File: src/rtl/imm_ext_pkg.sv
`default_nettype none
// ============================================================================
// Module      : imm_ext_pkg
// Description : Shared types for the pipelined immediate extender: the fill
//               mode encoding used on in_mode and inside imm_ext_core.
// Revision    : 1.0 - initial release
// ============================================================================
package imm_ext_pkg;

    // Fill modes for the bits above the selected field width
    typedef enum logic [1:0] {
        EXT_SIGN = 2'd0,
        EXT_ZERO = 2'd1,
        EXT_ONES = 2'd2,
        EXT_LSH  = 2'd3
    } ext_mode_t;

endpackage : imm_ext_pkg
`default_nettype wire

File: src/rtl/imm_ext_core.sv
`default_nettype none
// ============================================================================
// Module      : imm_ext_core
// Description : Purely combinational immediate extender. Keeps the low w bits
//               of the field and fills the rest with sign / zero / ones, or
//               with the sign-extended value shifted left by LSH.
//               Build macro IMM_EXT_LSH_EN enables the shift mode; without it
//               mode 3 behaves exactly as sign extension and no shifter exists.
// Revision    : 1.0 - initial release
// ============================================================================
module imm_ext_core
    import imm_ext_pkg::*;
#(
    parameter int IN_W  = 22,
    parameter int OUT_W = 32,
    parameter int LSH   = 2,
    parameter int FW_W  = $clog2(IN_W + 1)
) (
    input  logic [IN_W-1:0]  i_data,
    input  logic [FW_W-1:0]  i_fw,
    input  logic [1:0]       i_mode,
    output logic [OUT_W-1:0] o_ext,
    output logic             o_neg
);

    localparam logic [FW_W-1:0] c_in_w = FW_W'(IN_W);

    ext_mode_t        w_mode;
    logic [FW_W-1:0]  w_width;
    logic [OUT_W-1:0] w_data_ext;
    logic [OUT_W-1:0] w_low_mask;
    logic [OUT_W-1:0] w_top_bit;
    logic [OUT_W-1:0] w_base;
    logic             w_sign;
    logic             w_fill;

    // Resolve effective width and build a mask covering the low w bits
    always_comb begin
        w_mode     = ext_mode_t'(i_mode);
        w_width    = ((i_fw == '0) || (i_fw > c_in_w)) ? c_in_w : i_fw;
        w_data_ext = OUT_W'(i_data);
        w_low_mask = ~({OUT_W{1'b1}} << w_width);
        // Highest set bit of the mask selects the field's sign bit without
        // a variable-width index.
        w_top_bit  = w_low_mask & ~(w_low_mask >> 1);
        w_sign     = |(w_data_ext & w_top_bit);
    end

    // Choose the fill bit and merge it above the kept field bits
    always_comb begin
        case (w_mode)
            EXT_ZERO: w_fill = 1'b0;
            EXT_ONES: w_fill = 1'b1;
            default:  w_fill = w_sign;
        endcase
        w_base = (w_data_ext & w_low_mask) | ({OUT_W{w_fill}} & ~w_low_mask);
    end

`ifdef IMM_EXT_LSH_EN
    // Shift mode: sign-extended value moved left, zeros enter at the bottom
    always_comb begin
        o_ext = (w_mode == EXT_LSH) ? (w_base << LSH) : w_base;
        o_neg = w_fill;
    end
`else
    // Mode 3 falls through to sign extension inside the fill selection
    always_comb begin
        o_ext = w_base;
        o_neg = w_fill;
    end
`endif

endmodule : imm_ext_core
`default_nettype wire

File: src/rtl/imm_extend_pipe.sv
`default_nettype none
// ============================================================================
// Module      : imm_extend_pipe
// Description : Pipelined immediate extender between decode and execute.
//               The extension is computed combinationally on the input beat
//               and stored into a DEPTH-entry FIFO; valid/ready on both sides.
//               in_ready depends only on the stored count, never on out_ready.
//               Build macro IMM_EXT_LSH_EN enables the left-shift fill mode.
// Revision    : 1.0 - initial release
// ============================================================================
module imm_extend_pipe
    import imm_ext_pkg::*;
#(
    parameter int IN_W  = 22,
    parameter int OUT_W = 32,
    parameter int DEPTH = 2,
    parameter int LSH   = 2
) (
    input  logic                       clk,
    input  logic                       rst_n,
    input  logic                       in_valid,
    output logic                       in_ready,
    input  logic [IN_W-1:0]            in_data,
    input  logic [$clog2(IN_W+1)-1:0]  in_fw,
    input  logic [1:0]                 in_mode,
    output logic                       out_valid,
    input  logic                       out_ready,
    output logic [OUT_W-1:0]           out_data,
    output logic                       out_neg
);

    localparam int FW_W  = $clog2(IN_W + 1);
    localparam int PTR_W = $clog2(DEPTH);
    localparam int CNT_W = $clog2(DEPTH + 1);
    localparam logic [CNT_W-1:0] c_depth = CNT_W'(DEPTH);
    localparam logic [PTR_W-1:0] c_ptr_one = PTR_W'(1);
    localparam logic [CNT_W-1:0] c_cnt_one = CNT_W'(1);

    logic [OUT_W-1:0] r_data_mem [DEPTH];
    logic             r_neg_mem  [DEPTH];
    logic [PTR_W-1:0] r_wr_ptr;
    logic [PTR_W-1:0] r_rd_ptr;
    logic [CNT_W-1:0] r_count;

    logic [OUT_W-1:0] w_ext;
    logic             w_neg;
    logic             w_push;
    logic             w_pop;

    imm_ext_core #(
        .IN_W  (IN_W),
        .OUT_W (OUT_W),
        .LSH   (LSH),
        .FW_W  (FW_W)
    ) u_core (
        .i_data (in_data),
        .i_fw   (in_fw),
        .i_mode (in_mode),
        .o_ext  (w_ext),
        .o_neg  (w_neg)
    );

    // Handshake qualifiers and head-entry presentation
    always_comb begin
        in_ready  = (r_count != c_depth);
        out_valid = (r_count != '0);
        w_push    = in_valid & in_ready;
        w_pop     = out_valid & out_ready;
        out_data  = r_data_mem[r_rd_ptr];
        out_neg   = r_neg_mem[r_rd_ptr];
    end

    // One storage slot per entry; cleared on reset so outputs read zero
    generate
        for (genvar gi = 0; gi < DEPTH; gi++) begin : g_entry
            localparam logic [PTR_W-1:0] c_slot = PTR_W'(gi);

            // Capture the extended beat when the write pointer selects this slot
            always_ff @(posedge clk) begin
                if (!rst_n) begin
                    r_data_mem[gi] <= '0;
                    r_neg_mem[gi]  <= 1'b0;
                end else if (w_push && (r_wr_ptr == c_slot)) begin
                    r_data_mem[gi] <= w_ext;
                    r_neg_mem[gi]  <= w_neg;
                end
            end
        end
    endgenerate

    // Pointers wrap naturally because DEPTH is a power of two
    always_ff @(posedge clk) begin
        if (!rst_n) begin
            r_wr_ptr <= '0;
            r_rd_ptr <= '0;
        end else begin
            if (w_push) begin
                r_wr_ptr <= r_wr_ptr + c_ptr_one;
            end
            if (w_pop) begin
                r_rd_ptr <= r_rd_ptr + c_ptr_one;
            end
        end
    end

    // Occupancy: push and pop in the same cycle leave the count unchanged
    always_ff @(posedge clk) begin
        if (!rst_n) begin
            r_count <= '0;
        end else begin
            case ({w_push, w_pop})
                2'b10:   r_count <= r_count + c_cnt_one;
                2'b01:   r_count <= r_count - c_cnt_one;
                default: r_count <= r_count;
            endcase
        end
    end

endmodule : imm_extend_pipe
`default_nettype wire

File: config.mk
export PLATFORM = ihp-sg13g2
export DESIGN_NAME = imm_extend_pipe
export DESIGN_NICKNAME = d
export VERILOG_FILES = /design/src/rtl/imm_ext_pkg.sv /design/src/rtl/imm_ext_core.sv /design/src/rtl/imm_extend_pipe.sv
export SDC_FILE = /design/constraint.sdc
export NUM_CORES = 1
export LEC_CHECK = 0
export ABC_AREA = 0
export BUFFER_PORTS_ARGS = -buffer_cell sg13g2_buf_2
export CAP_MARGIN = 20
export CELL_PAD_IN_SITES_DETAIL_PLACEMENT = 1
export CELL_PAD_IN_SITES_GLOBAL_PLACEMENT = 1
export CORE_AREA = 20 20 164 167
export DETAILED_ROUTE_END_ITERATION = 10
export DIE_AREA = 0 0 184 187
export MAX_ROUTING_LAYER = Metal4
export PLACE_DENSITY = 0.69
export SYNTH_ARGS = -nofsm -noshare
export SYNTH_HDL_FRONTEND = slang
export SYNTH_SLANG_ARGS = --single-unit
File: constraint.sdc
create_clock -name clk -period 1.1 [get_ports clk]
set_input_delay 0.055 -clock clk [delete_from_list [all_inputs] [get_ports clk]]
set_output_delay 0.055 -clock clk [all_outputs]
set_load 0.02 [all_outputs]
**Word-level counts from Yosys, hierarchy flattened**

Memories as Yosys holds them, arrays and structs flattened. A register that Yosys moved wholly into a read port is not among the register bits.
Cells that the tools add are included.

- Shifts and indexed selects: 1
- Add/sub/neg operators: 4
- Order comparisons: 1
- Reduce and logical (&&, ||, !) cells: 7
- Bitwise gates (word level): 15
- Equal/unequal tests: 5
- Mux-type cells: 18

Operator list:

| kind | number |
|---|---|
| $and 22x32->32 | 2 |
| $and 32x32->32 | 2 |
| $mux 32 | 2 |
| $not 32->32 | 2 |
| $not 31->32 | 1 |
| $or 32x32->32 | 1 |
| $reduce_or 32->1 | 1 |
| $shl 32x5->32 const A | 1 |
| $mux 1 | 13 |
| $gt 5x5->1 const B | 1 |
| $logic_not 5->1 | 1 |
| $mux 5 | 1 |
| $eq 2x1->1 const B | 2 |
| $eq 2x2->1 const B | 2 |
| $or 1x1->1 | 4 |
| $pmux 2 s2 | 1 |
| $reduce_bool 2->1 | 2 |
| $add 1x1->1 const B | 2 |
| $add 2x1->2 const B | 1 |
| $and 1x1->1 | 2 |
| $logic_and 1x1->1 | 2 |
| $ne 2x2->1 const B | 1 |
| $pmux 1 s2 | 1 |
| $sub 2x1->2 const B | 1 |
| 2 further kinds | 2 |

- RAM bits: 66
- Input bits: 33
- Register bits after elaboration: 4
- Word-level logic and storage cells: 56
- Memories kept: 2

Memory list:

| memory | words | width | rd ports | clocked after memory_dff | write ports | RTL line | text |
|---|---|---|---|---|---|---|---|
| r_data_mem | 2 | 32 | 1 | 1 | 2 | imm_extend_pipe.sv:39 | `logic [OUT_W-1:0] r_data_mem [DEPTH];` |
| r_neg_mem | 2 | 1 | 1 | 1 | 2 | imm_extend_pipe.sv:40 | `logic r_neg_mem [DEPTH];` |

**Logic depth before layout (Yosys ltp)**

Gate-level depths: netlist (run 1).

- Word-level depth: 13
- Depth in mapped cells: 12
- Mapped depth without buffers: 8

**Cells and area by module**

From an unflattened synthesis (run 1), not the netlist that was laid out.

- Cells, all modules: 478
- Area total of the unflattened synthesis: 8,547.6 um^2

By module, submodules not included:

| module | area an instance (um^2) | cells an instance | sequential area each (um^2) | times used |
|---|---|---|---|---|
| imm_extend_pipe | 6,851.2 | 316 | 3,478.2 | 1 |
| imm_ext_core | 1,696.4 | 162 | 0.0 | 1 |

**Worst setup path after synthesis (run 1)**

OpenSTA, ideal clock, no wires.

- Kind: input -> register
- From: in in_fw[2]
- To: mem r_data_mem[0][4]
- Arrival time: 1,063 ps
- Slack: -86 ps
- Buffers on the path: 3
- Stages: 11
- Path through: buf_4 > mux2_1 > nand3_1 > nand4_1 > a221oi_1 > a21o_1 > buf_8 > buf_16 > nor2_1 > a21oi_2 > o21ai_1

RTL lines:

| what | RTL line | text |
|---|---|---|
| start: declaration | imm_extend_pipe.sv:24 | `input logic [$clog2(IN_W+1)-1:0] in_fw,` |
| end: declaration | imm_extend_pipe.sv:39 |  |

==> impl_metrics.json, run 1 <==
{
  "fillers": 1523,
  "area_growth_pct": 35.93,
  "taps": 0,
  "violations": "negative setup slack",
  "max-cap-violations": 0,
  "dpl_worst_slack_ns": -0.4132,
  "portBuffers": 67,
  "vias": 3321,
  "end_kind": "flop",
  "grt-ovfl-total": 0,
  "hold_depth": 3,
  "combinationalPowerShare_pct": 20.0,
  "tns_ns": -3.104,
  "tightest_slew_ns": 0.1932,
  "cts_root_buf": "buf_8",
  "start_kind": "primary input",
  "drive_gt1_share_pct": 24.01,
  "finalMaxSlewViolations": 0,
  "syn-mean-instance-area_um2": 15.63,
  "insertion_delay_ns": 0.18,
  "reg2reg_from": "r_count[0]$_SDFFE_PN0P_",
  "hpwl_um": 13240,
  "fp.dieH_um": 187,
  "routed_wl_um": 16090,
  "rsz0062_at_grt": "yes",
  "cts.sinks": 53,
  "synth_flop_cell": "dfrbpq_1",
  "rr_worst_depth": 9,
  "ys_seq_elements": 53,
  "rows": 38,
  "clk_pin_slew_ns": 0.03,
  "finalWorstSetupSlack_ns": -0.1070,
  "cts_buffer_depth": 2,
  "r2r_end": "r_data_mem[1][11]$_SDFFCE_PN0P_",
  "crit_fanout": 7,
  "setup_viol": 45,
  "holdBufCountCts": 0,
  "synth_warnings": 1,
  "die-width_um": 184,
  "holdPathEnd": "r_data_mem[0][17]$_SDFFCE_PN0P_",
  "r2r_slack_ns": 0.03,
  "period_share_pct": 109.7,
  "cellPowerDensity_nw_per_um2": 589.8,
  "dieArea_um2": 34410,
  "power.switching_mw": 1.031,
  "final.min_clock_period_ns": 1.207,
  "path_cells": "buf_16 -> mux2_1 -> nand3_1 -> nand4_1 -> a221oi_1 -> a21o_2 -> buf_8 -> o21ai_1 -> a22oi_1 -> o21ai_1",
  "post-route-drc-count": 0,
  "io_pins": 68,
  "wl_per_cell_um": 26.64,
  "drtAntennaViolNets": 0,
  "power_mw": 4.886,
  "seq_area_frac_synth_pct": 42.60,
  "dp_cells": 586,
  "core_um2": 20620,
  "fmaxAchievable_mhz": 828.5,
  "htreeDepth": 3,
  "grt_max_degree": 9,
  "critical-path-top-delay-family": "compound AO/OA/AOI/OAI gates",
  "power_frac_clock_pct": 22.5,
  "netlist_instances": 390,
  "status": "complete, but fails checks",
  "nets": 636,
  "leakage_nw": 755.2,
  "netlist_area_um2": 6095,
  "gp_congestion": 0.6081,
  "cts_tree": "built",
  "layout.cells.non_filler": 604,
  "required_ns": 1.16,
  "start_util_pct": 29.56,
  "drt_iter0_markers": 172,
  "maxSlewHeadroom_pct": 92.29,
  "grt_pass1_vias": 3636,
  "arrival_ns": 1.27,
  "drv_fanout": 0,
  "cpMostUsedCell": "o21ai_1",
  "power_frac_seq_pct": 57.4,
  "grt_usage_pct": 8.904,
  "first_pass_iters": 4,
  "p_int_mw": 3.854,
  "crit_type": "in -> reg",
  "ys_types": 32,
  "cts_buffers": 9,
  "fin_skew_ns": 0.003200,
  "antenna_found_initial": 0,
  "slowest_delay_ns": 0.20,
  "hp-class": "in -> reg",
  "grt_first_pass_wirelength_um": 24490,
  "hold_viol_final": 0,
  "via_per_inst": 5.498,
  "num_antenna_cells": 0,
  "min-delay-start": "rst_n",
  "crit_slowest_cell": "a221oi_1",
  "critPathBufInv": 2,
  "irDropWorstVdd_v": 0.007514,
  "p_sw_share_pct": 21.11
}
-- state kept, by name, indices dropped and copies added, names as in the netlist, named ones only --
name	flops
r_count	2
r_data_mem	46
r_neg_mem	2
r_rd_ptr	1
r_wr_ptr	1
-- cells in the final DEF, fill, tap and decap left out, drive strengths merged --
master and instances:
or4 1, or2 4, nor4 2, a221oi 3, dfrbpq 53, nor2 21
nand3 33, o21ai 58, xor2 1, nand2 36, nand2b 4, inv 22
buf 197, and2 10, a22oi 5, tiehi 53, nor2b 9, nor3 9
nand4 6, mux2 40, a21o 7, a21oi 30
-- power by group through the flow --
stage	combinational [mW]	clock (mW)	sequential [mW]
after floorplan	0.570	0	2.81
after global placement	0.880	0	2.83
after detailed placement	0.899	0	2.83
after CTS	0.944	1.13	2.81
after global routing	1.07	1.20	2.81
final	0.980	1.10	2.81
-- through the flow --
step	cell area, um2	hold slack [ns]	utilization [%]
2_1_floorplan	6575	0.1774	-
3_3_place_gp	7731	0.2726	37.50
3_5_place_dp	7731	0.2788	37.50
4_1_cts	8154	0.07986	39.55
5_1_grt	8285	0.09215	40.19
6_report	8285	0.09555	40.19
-- cells in the mapped netlist (5+ instances only) --
cell type / count / area [um2]
nand4_1: 6 / 65.32
nor3_1: 6 / 54.43
a21oi_2: 7 / 101.6
a21o_1: 7 / 88.91
nand2_1: 35 / 254.0
o21ai_1: 58 / 526.2
nor2_1: 18 / 130.6
nand3_1: 33 / 299.4
inv_1: 19 / 103.4
nor2b_1: 5 / 45.36
mux2_1: 40 / 725.8
a21oi_1: 23 / 208.7
a22oi_1: 5 / 54.24
and2_1: 9 / 81.65
buf_1: 25 / 181.4
buf_8: 5 / 117.9
dfrbpq_1: 53 / 2596
-- kinds of logic (layout without fill, tap and decap cells) --
group	count (synthesis)	count (layout)	share of synthesized area, %
simple gates	135	135	19.59
compound gates	103	103	16.79
buf+inv	57	219	8.753
flops	53	53	42.60
mux	40	40	11.91
other cells	1	53	0.1191
xor+xnor	1	1	0.2382
-- metal layers --
| layer | GRT usage (%) | wire length, um | vias up |
|---|---|---|---|
| Metal4 | 0 | 362 | 0 |
| Metal1 | - | - | 1764 |
| Metal3 | 9.349 | 6489 | 54 |
| Metal5 | - | 0 | - |
| Metal2 | 17.21 | 9240 | 1503 |
-- worst max path at each step --
stage	from	endpoint	slack (ns)	depth (start not counted)
after floorplan	in_fw[3]	r_data_mem[0][21]$_SDFFCE_PN0P_	-0.08	10
after global placement	in_fw[4]	r_data_mem[0][19]$_SDFFCE_PN0P_	-0.37	11
after detailed placement	in_fw[0]	r_data_mem[0][11]$_SDFFCE_PN0P_	-0.41	10
after CTS	in_fw[3]	r_data_mem[1][11]$_SDFFCE_PN0P_	-0.07	10
after global routing	in_fw[2]	r_data_mem[1][17]$_SDFFCE_PN0P_	-0.17	10
final	in_fw[2]	r_data_mem[1][17]$_SDFFCE_PN0P_	-0.11	10
-- final cells by class --
type / count / area, um2 / share of cell area [%]
clock buffers: 9 / 212.3 / 2.562
clock inverters: 3 / 16.33 / 0.1971
inverters: 19 / 105.2 / 1.270
multi-input cells: 279 / 3012 / 36.36
flip-flops and latches: 53 / 2598 / 31.36
tie cells: 53 / 384.7 / 4.643
repair buffers: 188 / 1956 / 23.61
-- worst reg2reg max path: stages, from the launching register on --
cell,delay [ns]
dfrbpq_1,0.19
inv_2,0.05
nand2_2,0.05
buf_2,0.09
nand4_1,0.05
buf_4,0.12
buf_4,0.12
buf_4,0.12
nand3_1,0.09
o21ai_1,0.06
-- what timing repair did --
item | CTS | global route
setup buffers | 2 | 4
setup endpoints to repair | 49 | 68
pin swaps | 23 | 8
resized for setup | 19 | 13
(Power assumes the default switching activity.)
==> run 2: changes to the inputs <==
--- a/config.mk
+++ b/config.mk
@@ -16,3 +16,4 @@
 export MAX_ROUTING_LAYER = Metal4
-export PLACE_DENSITY = 0.69
+export PLACE_DENSITY = 0.67
+export SETUP_SLACK_MARGIN = 0.2
 export SYNTH_ARGS = -nofsm -noshare
==> constraint.sdc (replaced) <==
create_clock -name clk -period 1.5 [get_ports clk]
set_input_delay 0 -clock clk [delete_from_list [all_inputs] [get_ports clk]]
set_output_delay 0 -clock clk [all_outputs]
set_load 0.02 [all_outputs]
==> impl_metrics.json, run 2 (synthesis results as in run 1) <==
{
  "cts_root_buf": "buf_8",
  "fin_skew_ns": 0.002262,
  "wl_per_cell_um": 28.14,
  "largest_register_ffs": 46,
  "irDropWorstVdd_v": 0.006932,
  "required_ns": 1.56,
  "holdBufCountCts": 0,
  "dieArea_um2": 34410,
  "max-cap-violations": 0,
  "grt-ovfl-total": 0,
  "grt_usage_pct": 8.480,
  "crit_fanout": 6,
  "cts_tree": "built",
  "insertion_delay_ns": 0.18,
  "via_per_inst": 5.690,
  "start_kind": "primary input",
  "design_area_um2": 7523,
  "final.min_clock_period_ns": 1.344,
  "layout.cells.non_filler": 548,
  "drtAntennaViolNets": 0,
  "hpwl_um": 12750,
  "io_pins": 68,
  "finalMaxSlewViolations": 0,
  "placed_area_um2": 7140,
  "hp-class": "in -> reg",
  "grt_first_pass_wirelength_um": 23350,
  "portBuffers": 67,
  "cellPowerDensity_nw_per_um2": 463.4,
  "routed_wl_um": 15420,
  "clk_pin_slew_ns": 0.03,
  "rows": 38,
  "fp.dieH_um": 187,
  "drive_gt1_share_pct": 21.90,
  "drt_iter0_markers": 147,
  "cts_buffers": 9,
  "fmaxAchievable_mhz": 744.2,
  "nets": 580,
  "wl_metal3_um": 6579,
  "taps": 0,
  "mostFrequentLayoutCell": "buf_2",
  "htreeDepth": 3,
  "arrival_ns": 1.40,
  "hold_viol_final": 0,
  "antenna_found_initial": 0,
  "grt_max_degree": 11,
  "grt_pass1_vias": 3356,
  "dp_cells": 529,
  "setup_viol": 0,
  "first_pass_iters": 4,
  "area_growth_pct": 23.43,
  "largestRegisters": "r_data_mem x46, r_count x2, r_neg_mem x2",
  "num_antenna_cells": 0,
  "crit_type": "in -> reg",
  "end_kind": "flop",
  "wl_metal4_um": 204,
  "gp_congestion": 0.6565,
  "tightest_slew_ns": 0.3015,
  "rsz0062_at_grt": "no",
  "leakage_nw": 800.5,
  "status": "finished, final reports clean",
  "cts_buffer_depth": 2,
  "period_share_pct": 89.58,
  "start_util_pct": 29.56,
  "core_um2": 20620,
  "wl_metal2_um": 8637,
  "cts.sinks": 53,
  "layout_common_cells": "buf_2 (75), o21ai_1 (58), dfrbpq_1 (53), tiehi (53), buf_1 (46)",
  "vias": 3118,
  "drv_fanout": 0,
  "die-width_um": 184,
  "top_register": "r_data_mem",
  "post-route-drc-count": 0,
  "maxSlewHeadroom_pct": 87.98
}
## run 2: final timing paths
| path | depth (start not counted) | slack [ns] | startpoint | endpoint |
|---|---|---|---|---|
| min reg2reg | 2 | 0.28 | r_data_mem[0][6]$_SDFFCE_PN0P_ | r_data_mem[0][6]$_SDFFCE_PN0P_ |
| max | 11 | 0.16 | in_fw[0] | r_data_mem[1][20]$_SDFFCE_PN0P_ |
| min | 3 | 0.03 | rst_n | r_data_mem[1][0]$_SDFFCE_PN0P_ |
| max reg2reg | 8 | 0.33 | r_count[0]$_SDFFE_PN0P_ | r_data_mem[1][8]$_SDFFCE_PN0P_ |
## run 2: where the power goes
part / internal (mW) / switching [mW]
Sequential: 2.03 / 0.0328
Combinational: 0.271 / 0.348
Clock: 0.448 / 0.360
Total: 2.74 / 0.740
## run 2: metrics by stage
| stage | hold WS (ns) | util (%) | worst slack (ns) | power [mW] | TNS, ns |
|---|---|---|---|---|---|
| finish | 0.02855 | 36.49 | 0.1563 | 3.486 | 0 |
| detailed placement | 0.2161 | 34.63 | -0.02523 | 2.664 | -0.1262 |
| global route | 0.01889 | 36.49 | 0.1190 | 3.618 | 0 |
| CTS | 0.01925 | 35.90 | 0.2171 | 3.480 | 0 |
| global placement | 0.2087 | 34.63 | 0.04135 | 2.649 | 0 |
| floorplan | 0.1224 | - | 0.3686 | 2.469 | 0 |
## run 2: area by class of cell
type,instances,area (um2)
Clock buffer,9,212.3
Clock inverter,3,16.33
Fill cell,1538,13090
Inverter,19,103.4
Multi-Input combinational cell,279,2981
Sequential cell,53,2596
Tie cell,53,384.7
Timing Repair Buffer,132,1228
## run 2: repair_timing
action                                  in CTS  in global routing
endpoints found under the setup margin      24                 37
setup buffers                                2                  4
endpoints found under the hold margin        0                  0
gates resized for setup                      5                 16
pin swaps                                    1                  7
## run 2: metal layers
| layer | vias to the layer above | track usage [%] | share of wire, % |
|---|---|---|---|
| Metal2 | 1427 | 16.04 | 56 |
| Metal3 | 37 | 9.168 | 43 |
| Metal4 | 0 | 0 | 1.3 |
| Metal5 | - | - | 0 |
| Metal1 | 1654 | - | - |
## run 2: critical path: stages
cell	delay [ns]
buf_4	0.09
mux2_1	0.18
nand3_1	0.06
nand4_1	0.15
a221oi_1	0.25
a21o_2	0.22
buf_8	0.10
o21ai_1	0.07
o21ai_1	0.11
buf_2	0.12
o21ai_1	0.06
